==> src/rtl/fetch_ctrl_pkg.sv <==
// Shared configuration for the instruction-fetch slice: widths, vectors and
// the fetch sequencer state encoding.
package fetch_ctrl_pkg;

    localparam int          DATA_WIDTH   = 32;
    localparam logic [31:0] RESET_VECTOR = 32'h0000_0000;
    localparam logic [31:0] TRAP_VECTOR  = 32'h0000_0100;

    typedef enum logic [2:0] {
        FETCH_BOOT,
        FETCH_REQ,
        FETCH_WAIT,
        FETCH_HOLD,
        FETCH_DISCARD
    } fetch_state_t;

endpackage

==> src/rtl/fetch_buffer.sv <==
// Two-entry skid buffer (instruction + PC) between instruction memory and decode.
// Valid/ready: a transfer happens on any edge where out_valid_o and out_ready_i are both 1.
module fetch_buffer #(
    parameter int DATA_WIDTH = 32
) (
    input  logic                  clk_i,
    input  logic                  rst_i,
    input  logic                  flush_i,
    input  logic                  push_i,
    input  logic [DATA_WIDTH-1:0] push_data_i,
    input  logic [DATA_WIDTH-1:0] push_pc_i,
    output logic                  can_accept_o,
    output logic                  out_valid_o,
    output logic [DATA_WIDTH-1:0] out_data_o,
    output logic [DATA_WIDTH-1:0] out_pc_o,
    input  logic                  out_ready_i
);

    logic                  main_valid_q, main_valid_d;
    logic [DATA_WIDTH-1:0] main_data_q, main_data_d;
    logic [DATA_WIDTH-1:0] main_pc_q, main_pc_d;
    logic                  skid_valid_q, skid_valid_d;
    logic [DATA_WIDTH-1:0] skid_data_q, skid_data_d;
    logic [DATA_WIDTH-1:0] skid_pc_q, skid_pc_d;
    logic                  pop;

    assign pop          = main_valid_q && out_ready_i;
    // A push lands in the main slot only when that slot is free by the edge.
    assign can_accept_o = !main_valid_q || (pop && !skid_valid_q);

    always_comb begin
        main_valid_d = main_valid_q;
        main_data_d  = main_data_q;
        main_pc_d    = main_pc_q;
        skid_valid_d = skid_valid_q;
        skid_data_d  = skid_data_q;
        skid_pc_d    = skid_pc_q;
        if (pop) begin
            if (skid_valid_q) begin
                main_data_d  = skid_data_q;
                main_pc_d    = skid_pc_q;
                skid_valid_d = 1'b0;
            end else begin
                main_valid_d = 1'b0;
            end
        end
        if (push_i) begin
            if (can_accept_o) begin
                main_valid_d = 1'b1;
                main_data_d  = push_data_i;
                main_pc_d    = push_pc_i;
            end else begin
                skid_valid_d = 1'b1;
                skid_data_d  = push_data_i;
                skid_pc_d    = push_pc_i;
            end
        end
        if (flush_i) begin
            main_valid_d = 1'b0;
            skid_valid_d = 1'b0;
        end
    end

    always_ff @(posedge clk_i or posedge rst_i) begin
        if (rst_i) begin
            main_valid_q <= 1'b0;
            main_data_q  <= '0;
            main_pc_q    <= '0;
            skid_valid_q <= 1'b0;
            skid_data_q  <= '0;
            skid_pc_q    <= '0;
        end else begin
            main_valid_q <= main_valid_d;
            main_data_q  <= main_data_d;
            main_pc_q    <= main_pc_d;
            skid_valid_q <= skid_valid_d;
            skid_data_q  <= skid_data_d;
            skid_pc_q    <= skid_pc_d;
        end
    end

    assign out_valid_o = main_valid_q;
    assign out_data_o  = main_data_q;
    assign out_pc_o    = main_pc_q;

endmodule

==> src/rtl/fetch_ctrl.sv <==
// Instruction-fetch sequencer: owns the PC, single-outstanding imem requests, redirects.
// Optional misaligned-target trap enabled by defining FETCH_CTRL_MISALIGN_TRAP_EN.
module fetch_ctrl #(
    parameter int                    DATA_WIDTH   = fetch_ctrl_pkg::DATA_WIDTH,
    parameter logic [DATA_WIDTH-1:0] RESET_VECTOR = fetch_ctrl_pkg::RESET_VECTOR,
    parameter logic [DATA_WIDTH-1:0] TRAP_VECTOR  = fetch_ctrl_pkg::TRAP_VECTOR
) (
    input  logic                  clk_i,
    input  logic                  rst_i,
    output logic                  imem_req_o,
    output logic [DATA_WIDTH-1:0] imem_addr_o,
    input  logic                  imem_gnt_i,
    input  logic                  imem_rvalid_i,
    input  logic [DATA_WIDTH-1:0] imem_rdata_i,
    output logic                  instr_valid_o,
    output logic [DATA_WIDTH-1:0] instr_o,
    output logic [DATA_WIDTH-1:0] instr_pc_o,
    input  logic                  instr_ready_i,
    input  logic                  branch_take_i,
    input  logic [DATA_WIDTH-1:0] branch_target_i,
    output logic                  flush_o,
    output logic                  misalign_o,
    output logic [DATA_WIDTH-1:0] misalign_tval_o
);
    import fetch_ctrl_pkg::*;

    fetch_state_t          state_q, state_d;
    logic [DATA_WIDTH-1:0] pc_q, pc_d;
    logic [DATA_WIDTH-1:0] req_pc_q, req_pc_d;
    logic [DATA_WIDTH-1:0] redirect_pc;
    logic                  flush_q;
    logic                  push;
    logic                  can_accept;

`ifdef FETCH_CTRL_MISALIGN_TRAP_EN
    logic                  misaligned;
    logic                  misalign_q;
    logic [DATA_WIDTH-1:0] tval_q;

    assign misaligned  = branch_target_i[1:0] != 2'b00;
    assign redirect_pc = misaligned ? TRAP_VECTOR : branch_target_i;

    always_ff @(posedge clk_i or posedge rst_i) begin
        if (rst_i) begin
            misalign_q <= 1'b0;
            tval_q     <= '0;
        end else begin
            misalign_q <= branch_take_i && misaligned;
            if (branch_take_i && misaligned) begin
                tval_q <= branch_target_i;
            end
        end
    end

    assign misalign_o      = misalign_q;
    assign misalign_tval_o = tval_q;
`else
    logic unused_trap_vector;

    assign unused_trap_vector = ^TRAP_VECTOR;
    assign redirect_pc        = branch_target_i & ~DATA_WIDTH'(3);
    assign misalign_o         = 1'b0;
    assign misalign_tval_o    = '0;
`endif

    always_comb begin
        state_d    = state_q;
        pc_d       = pc_q;
        req_pc_d   = req_pc_q;
        imem_req_o = 1'b0;
        push       = 1'b0;
        case (state_q)
            FETCH_BOOT: state_d = FETCH_REQ;
            FETCH_REQ: begin
                imem_req_o = 1'b1;
                if (imem_gnt_i) begin
                    req_pc_d = pc_q;
                    pc_d     = pc_q + DATA_WIDTH'(4);
                    state_d  = FETCH_WAIT;
                end
            end
            FETCH_WAIT: begin
                if (imem_rvalid_i) begin
                    push    = 1'b1;
                    state_d = can_accept ? FETCH_REQ : FETCH_HOLD;
                end
            end
            FETCH_HOLD: begin
                if (instr_ready_i) state_d = FETCH_REQ;
            end
            FETCH_DISCARD: begin
                if (imem_rvalid_i) state_d = FETCH_REQ;
            end
            default: state_d = FETCH_BOOT;
        endcase

        // Redirect overrides the normal flow; an ungranted request simply re-aims.
        if (branch_take_i) begin
            pc_d = redirect_pc;
            push = 1'b0;
            case (state_q)
                FETCH_REQ:     state_d = imem_gnt_i ? FETCH_DISCARD : FETCH_REQ;
                FETCH_WAIT:    state_d = imem_rvalid_i ? FETCH_REQ : FETCH_DISCARD;
                // A response arriving alongside the redirect retires the outstanding fetch.
                FETCH_DISCARD: state_d = imem_rvalid_i ? FETCH_REQ : FETCH_DISCARD;
                default:       state_d = FETCH_REQ;
            endcase
        end
    end

    always_ff @(posedge clk_i or posedge rst_i) begin
        if (rst_i) begin
            state_q  <= FETCH_BOOT;
            pc_q     <= RESET_VECTOR;
            req_pc_q <= RESET_VECTOR;
            flush_q  <= 1'b0;
        end else begin
            state_q  <= state_d;
            pc_q     <= pc_d;
            req_pc_q <= req_pc_d;
            flush_q  <= branch_take_i;
        end
    end

    assign imem_addr_o = {pc_q[DATA_WIDTH-1:2], 2'b00};
    assign flush_o     = flush_q;

    fetch_buffer #(
        .DATA_WIDTH(DATA_WIDTH)
    ) u_fetch_buffer (
        .clk_i       (clk_i),
        .rst_i       (rst_i),
        .flush_i     (branch_take_i),
        .push_i      (push),
        .push_data_i (imem_rdata_i),
        .push_pc_i   (req_pc_q),
        .can_accept_o(can_accept),
        .out_valid_o (instr_valid_o),
        .out_data_o  (instr_o),
        .out_pc_o    (instr_pc_o),
        .out_ready_i (instr_ready_i)
    );

endmodule

==> config.mk <==
export PLATFORM = asap7
export DESIGN_NAME = fetch_ctrl
export DESIGN_NICKNAME = d
export VERILOG_FILES = /design/src/rtl/fetch_ctrl_pkg.sv /design/src/rtl/fetch_buffer.sv /design/src/rtl/fetch_ctrl.sv
export SDC_FILE = /design/constraint.sdc
export NUM_CORES = 1
export LEC_CHECK = 0
export BUFFER_PORTS_ARGS = -buffer_cell BUFx2_ASAP7_75t_R
export CORE_UTILIZATION = 50
export CORNER = TC
export DETAILED_ROUTE_END_ITERATION = 16
export PLACE_DENSITY = 0.74
export REMOVE_ABC_BUFFERS = 1
export SETUP_SLACK_MARGIN = 2.0
export SYNTH_ARGS = -nofsm -noshare
export SYNTH_HDL_FRONTEND = slang
export SYNTH_SLANG_ARGS = --single-unit
==> constraint.sdc <==
# times in ps, capacitances in fF
create_clock -name clk_i -period 890 [get_ports clk_i]
set_input_delay 178 -clock clk_i [delete_from_list [all_inputs] [get_ports clk_i]]
set_output_delay 178 -clock clk_i [all_outputs]
set_load 1 [all_outputs]
# Yosys cells after proc, flatten, opt, wreduce, memory -nomap -nowiden
# Index checks and enable logic that the tools add are counted.
# W data, S select, Z words.
[totals] regBits=198 in_bits=70 out_inout_bits=132
[op_classes] addsub=1 n_eq_ne=8 n_mux=34 bitwise=1 n_reduce_logical=13
[ops] op="$mux W32" n=11
[ops] op="$add A32 B3 Y32 const B" n=1
[ops] op="$mux W3" n=7
[ops] op="$pmux W3 S5" n=1
[ops] op="$mux W1" n=13
[ops] op="$ne A3 B3 Y1 const B" n=4
[ops] op="$eq A3 B2 Y1 const B" n=2
[ops] op="$pmux W3 S2" n=1
[ops] op="$reduce_and A2 Y1" n=3
[ops] op="$reduce_and A4 Y1" n=1
[ops] op="$reduce_bool A2 Y1" n=2
[ops] op="$eq A3 B1 Y1 const B" n=1
[ops] op="$eq A3 B3 Y1 const B" n=1
[ops] op="$logic_not A3 Y1" n=1
[ops] op="$logic_and A1 B1 Y1" n=2
[ops] op="$logic_not A1 Y1" n=2
[ops] op="$mux W2" n=1
[ops] op="$reduce_or A2 Y1" n=1
[ops] op="$logic_or A1 B1 Y1" n=1
[ops] op="$not A1 Y1" n=1

# Longest topological paths before layout
# Gate-level depths: netlist of the first run.
[logic_depth] ltp_word=7 ltp_mapped=8

# By module
# From an unflattened synthesis of the first run, not the netlist that was laid out.
[hier_totals] cells_unflattened=902 area_unflattened_um2=137.796
[modules_own_cells] mod="fetch_buffer" instances=1 cells_each=499 area_per_inst_um2=84.170
[modules_own_cells] mod="fetch_ctrl" instances=1 cells_each=403 area_per_inst_um2=53.625

# Worst setup path before layout of the first run
# No wires, ideal clock.
[synth_timing] path_type="input -> register" start="in imem_gnt_i" end="reg req_pc_q[28]" setup_ps=18.9 arrival_time_ps=362.0 t_required_ps=871.1 path_slack_ps=509.2 path_stages=7 n_path_buf=3 path_cell_list="NAND2x1 > OR3x1 > BUFx2 > BUFx2 > BUFx2 > NAND2x1 > OA21x2"
[synth_between] elab_chain_len=1
[synth_rtl] element="start, declared" line="fetch_ctrl.sv:12" text="input logic imem_gnt_i,"
[synth_rtl] element="$reduce_and A2 Y1 (no source line)"
[synth_rtl] element="end signal, assigned" line="fetch_ctrl.sv:120" text="req_pc_q <= req_pc_d;"
[synth_rtl] element="end, declared" line="fetch_ctrl.sv:29" text="logic [DATA_WIDTH-1:0] req_pc_q, req_pc_d;"
# No other way between the ends.
# A chain may end at the register's enable or synchronous reset.

# Worst setup path in the final report of the first run
[layout_timing] start="in branch_take_i" end="reg u_fetch_buffer.main_data_q[0], in the netlist u_fetch_buffer.out_data_o[0]"
[layout_between] elab_chain_len=2
[layout_rtl] element="start, declared" line="fetch_ctrl.sv:19" text="input logic branch_take_i,"
[layout_rtl] element="$mux W1" line="fetch_ctrl.sv:98" text="if (branch_take_i) begin"
[layout_rtl] element="$mux W32" line="fetch_buffer.sv:47" text="if (push_i) begin"
[layout_rtl] element="end signal, assigned" line="fetch_buffer.sv:74" text="main_data_q <= main_data_d;"
[layout_rtl] element="end, declared" line="fetch_buffer.sv:20" text="logic [DATA_WIDTH-1:0] main_data_q, main_data_d;"
# No other way between the ends.

==> results of run 1 <==
-- state kept, by name, summed over array words and instances (netlist names) --
register	flops
u_fetch_buffer.skid_data_q	32
u_fetch_buffer.skid_valid_q	1
u_fetch_buffer.out_data_o	32
pc_q	30
u_fetch_buffer.skid_pc_q	30
u_fetch_buffer.out_valid_o	1
flush_o	1
u_fetch_buffer.out_pc_o	31
req_pc_q	30
state_q	3
-- cell usage in the layout, fill, tap and decap left out, drive strengths merged --
cell type,synthesis,routed
AND2,59,59
TIELO,1,35
BUF,91,193
CKINVDC,0,4
OR4,19,19
DFFASRHQN,191,191
XNOR2,21,21
OAI22,30,30
INV,103,110
AO31,6,6
NOR2,38,38
OR5,9,9
OA33,1,1
OA21,66,66
AOI211,1,1
TIEHI,1,191
NOR3,1,1
OA211,2,2
AND3,6,6
AOI21,32,32
AO221,32,32
AO22,1,1
OR2,9,9
NAND2,66,66
AO21,61,61
OAI21,5,5
OR3,18,18
AND4,1,1
-- report_power, final --
part	switching, W	leakage (nW)	internal (W)
Clock	0.000101	7.38	0.000100
Sequential	0.0000451	35.6	0.000337
Combinational	0.000119	65.4	0.000130
Total	0.000266	108	0.000567
-- routing by layer --
metal	track usage	vias to the layer above
M1	-	3286
M2	0.222	5084
M3	0.189	572
M4	0.0295	120
M5	0.0230	0
M6	0	0
M7	0	-
-- kinds of logic after synthesis --
kind of cell / after synthesis
compound gates: 237
other cells: 2
xor+xnor: 21
flops: 191
simple gates: 226
buf+inv: 194
-- metrics by stage --
step	power, W	std cells	cell area [um2]
global placement	0.000636	1296	155
floorplan	0.000561	1004	138
global route	0.000862	1328	161
CTS	0.000838	1328	161
detailed placement	0.000639	1296	155
finish	0.000833	1328	161
-- worst paths after layout --
path	startpoint	endpoint	slack, ps
setup / recovery	branch_take_i	u_fetch_buffer.out_data_o[0]	399
hold / removal	u_fetch_buffer.skid_pc_q[13]	u_fetch_buffer.skid_pc_q[13]	59
setup reg to reg	state_q[2]	u_fetch_buffer.out_data_o[0]	448
hold reg to reg	u_fetch_buffer.skid_pc_q[13]	u_fetch_buffer.skid_pc_q[13]	59
max in group asynchronous	rst_i	u_fetch_buffer.skid_pc_q[30]	604
min in group asynchronous	rst_i	u_fetch_buffer.skid_data_q[14]	129
-- layout make-up --
type                            instances  share of cell area
Clock buffer                           21              0.0251
Sequential cell                       191               0.451
Tie cell                              226              0.0616
Tap cell                              120              0.0218
Multi-Input combinational cell        484               0.320
Timing Repair Buffer                  172              0.0799
Inverter                              103              0.0283
Clock inverter                         11              0.0124
==> run_results.csv, run 1 <==
group,metric,value,unit
run_status,status,"finished clean",
grt,grt_pass1_vias,8358,
synth,synth_common_cells,"DFFASRHQNx1 (191), INVx1 (103), BUFx2 (80)",
critical_path,path_max_fanout,62,
synth,avgSynthCellArea,0.155,um2
sta,setup_viol,0,
critical_path,worst-path-buf-inv,2,
layout,fillers,1432,
drt,drc_errors,0,
grt,grt_start_max_net_pins,116,
drt,via_count,9062,
power_and_ir_drop,leakagePower,108,nW
synth,synth_cell_types,31,
placement,portBuffers,164,
placement,gp_congestion,0.522,
placement,place_ws,318,ps
critical_path,critical_path_required,950,ps
sta,fin_setup_tns,0,ps
grt,grt_use_total,0.0939,
grt,grt_pass1_wl,4210,um
clocking,cts_setup_buffers,0,
synth,yosysSeqAreaShare,0.536,
sta,worst_pin_slew,241,ps
critical_path,startpoint_type,"primary input",
synth,synthesis.area,135,um2
power_and_ir_drop,p_per_area,5190,nW/um2
sta,fin_crit,491,ps
clocking,htreeDepth,4,
synth,synth-compound-area-share,0.203,
drt,wl_m3,1300,um
floorplanning,die_w,18.4,um
synth,yosys.area_share.xor_xnor,0.0249,
synth,synth_cells,871,
clocking,tritoncts,"built",
synth,synth_largest_area_cell,"DFFASRHQNx1",
layout,final_nets,1265,
drt,routedWlPerCell,2.00,um
drt,wl_m4,274,um
min_path,hold_depth,1,
drt,vias_per_cell,6.82,
floorplanning,die_area,340,um2
power_and_ir_drop,vdd_ir_drop_max,2.26,mV
critical_path,crit_type,"primary input to register",
critical_path,reg2regPathDepth,5,
critical_path,cp.depth,6,
run,drv_cap,0,
synth,synthSimpleGateAreaFrac,0.151,
drt,drt_iter0_markers,274,
layout,drive_gt1_frac,0.306,
clocking,root_buffer,"BUFx4",
drt,antenna_left,0,
synth,yosys_warnings,1,
sta,finClkSkew,7.44,ps
drt,drt-m2-wl,991,um
clocking,cts_resized,0,
critical_path,slowest_stage,"OR2x2",
sta,max_clock_freq,2040,MHz
layout,utilization,0.604,
sta,relSlewSlack,0.248,
sta,report.final.slew_viol_count,0,
floorplanning,fp.dieH,18.4,um
floorplanning,core.rowCount,60,
placement,hpwl,1750,um
layout,antenna_cells,0,
drt,top_layer,"M5",
synth,yosysTopAreaCellShare,0.536,
drt,first_pass_iters,4,
clocking,hold_buffers,0,
floorplanning,core_area,266,um2
critical_path,crit_chain,"BUFx2, BUFx3, OR4x1, OR2x2, AND2x4, AO221x1",
layout,multi_input_area,51.4,um2
clocking,cts_sinks,191,
clocking,path_clk_slew,20,ps
min_path,min_path_type,"register to register",
sta,hold_viol_final,0,
sta,worst_hold_slack,59.5,ps
synth,synth-seq-cells,191,
clocking,clockBufferDepth,2,
floorplanning,start_util,0.508,
floorplanning,pin_count,202,
layout,seqCellArea,72.4,um2
critical_path,cp_slowest_stage_delay,100,ps
sta,rsz0062_at_grt,"false",
clocking,cts_made_buffers,17,
synth,synthAdderAreaFrac,0,
critical_path,arrival,551,ps
clocking,clk-insertion-delay-late,88,ps
synth,synth_comb_area_leader,"compound AO/OA/AOI/OAI gates",
sta,min_period_over_period,0.552,
critical_path,cpLargestDelayFamily,"simple AND/OR/NAND/NOR gates",
synth,synth_area_leaders,"DFFASRHQNx1 (54%), OA21x2 (5.0%), BUFx2 (4.3%), NAND2x1 (4.3%), AO21x1 (3.9%)",
synth,synth_ff_type,"DFFASRHQNx1",
sta,fin_ws,399,ps
drt,wl,2650,um
grt,overflow,0,
synth,async_flop_share,1.00,
layout,synthToLayoutAreaGrowth,18.7,%
synth,yosysMostFrequentCell,"DFFASRHQNx1",
critical_path,end_kind,"register",
Note: power is estimated with default switching activity, not from simulation.
==> inputs of run 2 (changes only) <==
==> constraint.sdc (replaced) <==
# times in ps, capacitances in fF
create_clock -name clk_i -period 480 [get_ports clk_i]
set_input_delay 96 -clock clk_i [delete_from_list [all_inputs] [get_ports clk_i]]
set_output_delay 96 -clock clk_i [all_outputs]
set_load 1 [all_outputs]
==> run 2 against run 1 <==
- power grew 85%
- global-route usage grew 0.20 points
- sequential share of layout area shrank 0.094 points
- sequential cell count is the same
- sequential power grew 85%
- clock-buffer cell count shrank 2
- clock power grew 83%
- routed wire length grew 0.91%
- register-to-register slack lost 370 ps
- clock skew grew 0.35 ps
- critical path type is now register to register
- largest power group unchanged
==> run_results.csv, run 2 (synthesized netlist as in run 1, its figures left out) <==
group,metric,value,unit
sta,fin_setup_tns,0,ps
floorplanning,fp.dieH,18.4,um
sta,worst_pin_slew,208,ps
grt,grt_pass1_vias,8311,
critical_path,crit_chain,"NAND2x1, OR4x1, OR2x2, AND2x4, AO221x1",
floorplanning,core.rowCount,60,
run,drv_cap,0,
critical_path,end_kind,"register",
critical_path,path_max_fanout,62,
layout,layout.cells.most_common_list,"DFFASRHQNx1 (191), TIEHIx1 (191), BUFx2 (165)",
layout,fillers,1449,
drt,wl_m4,258,um
grt,use_m4,0.0259,
clocking,cts_setup_buffers,0,
layout,drive_gt1_frac,0.311,
grt,overflow,0,
critical_path,cpLargestDelayFamily,"simple AND/OR/NAND/NOR gates",
placement,hpwl,1840,um
clocking,tritoncts,"built",
grt,grt_pass1_wl,4270,um
power_and_ir_drop,p_per_area,9580,nW/um2
drt,wl_m3,1310,um
drt,antenna_left,0,
floorplanning,die_w,18.4,um
clocking,cts_resized,0,
layout,synthToLayoutAreaGrowth,19.0,%
sta,min_period_over_period,0.839,
power_and_ir_drop,p_total,0.00154,W
grt,busiest_layer,"M2",
drt,via_count,9045,
floorplanning,pin_count,202,
min_path,min_path_type,"primary input to register",
grt,use_m2,0.232,
layout,multi_input_area,51.4,um2
power_and_ir_drop,p_sw_frac,0.325,
grt,m3_usage,0.189,
sta,report.final.slew_viol_count,0,
floorplanning,core_area,266,um2
sta,relSlewSlack,0.351,
grt,grt_use_total,0.0959,
critical_path,slowest_stage,"DFFASRHQNx1",
placement,portBuffers,164,
power_and_ir_drop,p_int,0.00104,W
clocking,cts_made_buffers,17,
power_and_ir_drop,p_seq_frac,0.460,
layout,antenna_cells,0,
placement,gp_congestion,0.537,
sta,setup_viol,0,
layout,seqCellArea,72.4,um2
sta,hold_viol_final,0,
clocking,root_buffer,"BUFx4",
layout,final_nets,1273,
critical_path,cp_slowest_stage_delay,90,ps
clocking,htreeDepth,4,
layout,utilization,0.605,
drt,first_pass_iters,4,
critical_path,critical_path_required,545,ps
drt,drt_iter0_markers,224,
power_and_ir_drop,p_switching,0.000501,W
power_and_ir_drop,p_clk_frac,0.239,
critical_path,reg2reg_setup_slack,77,ps
sta,worst_hold_slack,28.0,ps
floorplanning,die_area,340,um2
drt,wl,2680,um
run_status,status,"finished clean",
critical_path,worst-path-buf-inv,0,
power_and_ir_drop,combPwrFrac,0.301,
layout,design_area,161,um2
floorplanning,start_util,0.508,
critical_path,crit_type,"register to register",
clocking,path_clk_slew,20,ps
clocking,hold_buffers,0,
sta,rsz0062_at_grt,"false",
sta,max_clock_freq,2480,MHz
critical_path,arrival,468,ps
drt,drc_errors,0,
clocking,cts_sinks,191,
sta,fin_crit,403,ps
power_and_ir_drop,leakagePower,110,nW
drt,routedWlPerCell,2.00,um
sta,finClkSkew,7.79,ps
grt,grt_start_max_net_pins,75,
clocking,clk-insertion-delay-late,87,ps
critical_path,startpoint_type,"register",
placement,place_area,155,um2
power_and_ir_drop,vdd_ir_drop_max,3.63,mV
drt,drt-m2-wl,1010,um
drt,vias_per_cell,6.77,
clocking,clockBufferDepth,2,
-- run 2: cell count changes in the layout (fill, tap and decap cells not counted), sizes merged --
cell | previous run | this run
INV | 110 | 114
CKINVDC | 4 | 2
BUF | 193 | 199
-- run 2: worst reg2reg max path: stages (launching register included) --
cell and delay (ps):
DFFASRHQNx1 90, NAND2x1 38, OR4x1 36, OR2x2 70
AND2x4 79, AO221x1 69
-- run 2: power by group through the flow --
stage / registers (W) / clock network (W) / logic (W)
3_5_place_dp: 0.000722 / 0 / 0.000466
2_1_floorplan: 0.000717 / 0 / 0.000322
5_1_grt: 0.000718 / 0.000387 / 0.000491
4_1_cts: 0.000710 / 0.000374 / 0.000468
6_report: 0.000709 / 0.000369 / 0.000464
3_3_place_gp: 0.000719 / 0 / 0.000461
-- run 2: worst paths after layout --
| check | end | depth (start not counted) | from |
|---|---|---|---|
| worst max-delay path | u_fetch_buffer.out_data_o[8] | 5 | state_q[2] |
| worst min-delay path | pc_q[4] | 2 | branch_target_i[4] |
| worst max register to register | u_fetch_buffer.out_data_o[8] | 5 | state_q[2] |
| worst min register to register | u_fetch_buffer.skid_pc_q[22] | 1 | u_fetch_buffer.skid_pc_q[22] |
| max in group asynchronous | u_fetch_buffer.out_data_o[30] | 3 | rst_i |
| min in group asynchronous | u_fetch_buffer.out_data_o[18] | 2 | rst_i |
-- run 2: layer usage --
metal / vias to the layer above / part of all wire
M5: 0 / 0.036
M1: 3302 / -
M4: 124 / 0.096
M6: 0 / 0
M2: 5056 / 0.38
M3: 563 / 0.49
M7: - / 0
-- run 2: final cells by class --
type,instances,area share
inverters,103,0.0283
tie cells,226,0.0614
clock inverters,13,0.0120
repair buffers,180,0.0848
flip-flops and latches,191,0.450
multi-input cells,484,0.319
clock buffers,19,0.0225
well taps,120,0.0218
-- run 2: per-stage QoR --
| step | instances | setup slack (ps) |
|---|---|---|
| after floorplan | 1004 | -139 |
| after global placement | 1304 | 86.0 |
| after detailed placement | 1304 | 83.3 |
| after CTS | 1336 | 82.3 |
| after global routing | 1336 | 64.9 |
| final | 1336 | 77.2 |
==> inputs of run 3 (changes only) <==
--- a/config.mk
+++ b/config.mk
@@ -9,7 +9,7 @@
 export CORE_UTILIZATION = 50
 export CORNER = TC
 export DETAILED_ROUTE_END_ITERATION = 16
-export PLACE_DENSITY = 0.74
+export PLACE_DENSITY = 0.77
 export REMOVE_ABC_BUFFERS = 1
 export SETUP_SLACK_MARGIN = 2.0
 export SYNTH_ARGS = -nofsm -noshare
==> constraint.sdc (replaced) <==
# times in ps, capacitances in fF
create_clock -name clk_i -period 340 [get_ports clk_i]
set_input_delay 68 -clock clk_i [delete_from_list [all_inputs] [get_ports clk_i]]
set_output_delay 68 -clock clk_i [all_outputs]
set_load 1 [all_outputs]
==> run 3 against run 2 <==
- register-to-register slack worse by 65 ps
- core utilization increased by 0.86 points
- die area is the same
- critical path type unchanged
==> run_results.csv, run 3 (synthesized netlist as in run 1, its figures left out) <==
group,metric,value,unit
clocking,htreeDepth,4,
sta,relSlewSlack,0.581,
clocking,root_buffer,"BUFx4",
critical_path,end_kind,"register",
sta,setup_viol,0,
sta,worst_pin_slew,134,ps
run,drv_cap,0,
layout,design_area,163,um2
critical_path,startpoint_type,"register",
drt,vias_per_cell,6.78,
placement,portBuffers,164,
clocking,path_clk_slew,19,ps
power_and_ir_drop,p_clk_frac,0.240,
drt,antenna_left,0,
sta,finClkSkew,6.53,ps
grt,overflow,0,
floorplanning,core_area,266,um2
grt,grt_pass1_wl,4340,um
placement,hpwl,1900,um
sta,max_clock_freq,3050,MHz
power_and_ir_drop,p_sw_frac,0.313,
floorplanning,die_w,18.4,um
power_and_ir_drop,p_total,0.00220,W
drt,drt-m2-wl,988,um
sta,min_period_over_period,0.965,
layout,drive_gt1_frac,0.323,
sta,fin_setup_tns,0,ps
power_and_ir_drop,p_switching,0.000689,W
drt,top_layer,"M5",
power_and_ir_drop,p_per_area,13500,nW/um2
layout,layout.cells.most_common_list,"DFFASRHQNx1 (191), TIEHIx1 (191), BUFx2 (170)",
clocking,cts_sinks,191,
power_and_ir_drop,p_seq_frac,0.453,
grt,grt_use_total,0.0971,
power_and_ir_drop,combPwrFrac,0.307,
power_and_ir_drop,vdd_ir_drop_max,6.10,mV
floorplanning,start_util,0.508,
layout,antenna_cells,0,
power_and_ir_drop,p_int,0.00151,W
min_path,min_path_type,"primary input to register",
drt,drt_iter0_markers,278,
placement,place_inst,1320,
grt,grt_start_max_net_pins,63,
critical_path,reg2reg_setup_slack,12,ps
drt,wl,2710,um
drt,first_pass_iters,4,
critical_path,arrival,406,ps
floorplanning,fp.dieH,18.4,um
clocking,clockBufferDepth,2,
layout,synthToLayoutAreaGrowth,20.7,%
layout,utilization,0.614,
sta,hold_viol_final,0,
sta,fin_crit,328,ps
placement,place_area,157,um2
drt,wl_m3,1300,um
drt,wl_m4,315,um
drt,routedWlPerCell,2.00,um
grt,grt_pass1_vias,8599,
run_status,status,"finished clean",
drt,via_count,9206,
placement,gp_congestion,0.536,
layout,final_nets,1294,
layout,instances_no_fill,1357,
floorplanning,die_area,340,um2
clocking,cts_made_buffers,17,
floorplanning,pin_count,202,
drt,drc_errors,0,
sta,rsz0062_at_grt,"false",
sta,report.final.slew_viol_count,0,
critical_path,path_max_fanout,13,
clocking,clk-insertion-delay-late,86,ps
critical_path,critical_path_required,418,ps
critical_path,crit_type,"register to register",
power_and_ir_drop,leakagePower,114,nW
clocking,tritoncts,"built",
floorplanning,core.rowCount,60,
## run 3: final timing paths
path | to | cells past startpoint | from
hold reg to reg | u_fetch_buffer.skid_pc_q[22] | 1 | u_fetch_buffer.skid_pc_q[22]
min in group asynchronous | u_fetch_buffer.out_data_o[3] | 2 | rst_i
setup / recovery | pc_q[31] | 5 | pc_q[10]
setup reg to reg | pc_q[31] | 5 | pc_q[10]
max in group asynchronous | u_fetch_buffer.skid_pc_q[11] | 3 | rst_i
hold / removal | u_fetch_buffer.skid_data_q[22] | 2 | imem_rdata_i[22]
## run 3: layout make-up
type	instances	area (um2)
Clock inverter	9	1.27
Sequential cell	191	72.4
Inverter	103	4.55
Tie cell	226	9.89
Multi-Input combinational cell	484	51.4
Timing Repair Buffer	201	15.8
Clock buffer	23	4.37
Tap cell	120	3.50
Fill cell	1412	103
## run 3: power by group through the flow
stage	sequential, W	combinational, W	clock [W]
after floorplan	0.00101	0.000455	0
final	0.000997	0.000676	0.000527
after detailed placement	0.00101	0.000678	0
after global routing	0.00101	0.000718	0.000552
after CTS	0.000998	0.000682	0.000533
after global placement	0.00101	0.000671	0
## run 3: layer usage
layer,global-route usage,vias up
M7,0,-
M6,0,0
M5,0.0272,0
M4,0.0274,130
M3,0.190,665
M2,0.236,5067
M1,-,3344
## run 3: critical path, cell delays in order (launching register included)
cell	delay (ps)
DFFASRHQNx1	70
OR4x1	47
OR4x2	71
OR3x2	53
OR5x1	52
AO31x2	22
## run 3: repair_timing
action / in CTS / in global routing
hold buffers: 2 / 3
setup buffers: 0 / 0
resized for setup: 0 / 1
hold endpoints to repair: 2 / 3
setup endpoints to repair: 0 / 2
## run 3: stage by stage
| step | hold slack, ps | setup WS (ps) |
|---|---|---|
| 2_1_floorplan | 57.6 | -251 |
| 3_3_place_gp | 60.0 | 11.9 |
| 3_5_place_dp | 60.7 | 8.26 |
| 4_1_cts | 0.285 | 3.28 |
| 5_1_grt | 0.0662 | 5.11 |
| 6_report | 5.18 | 11.9 |
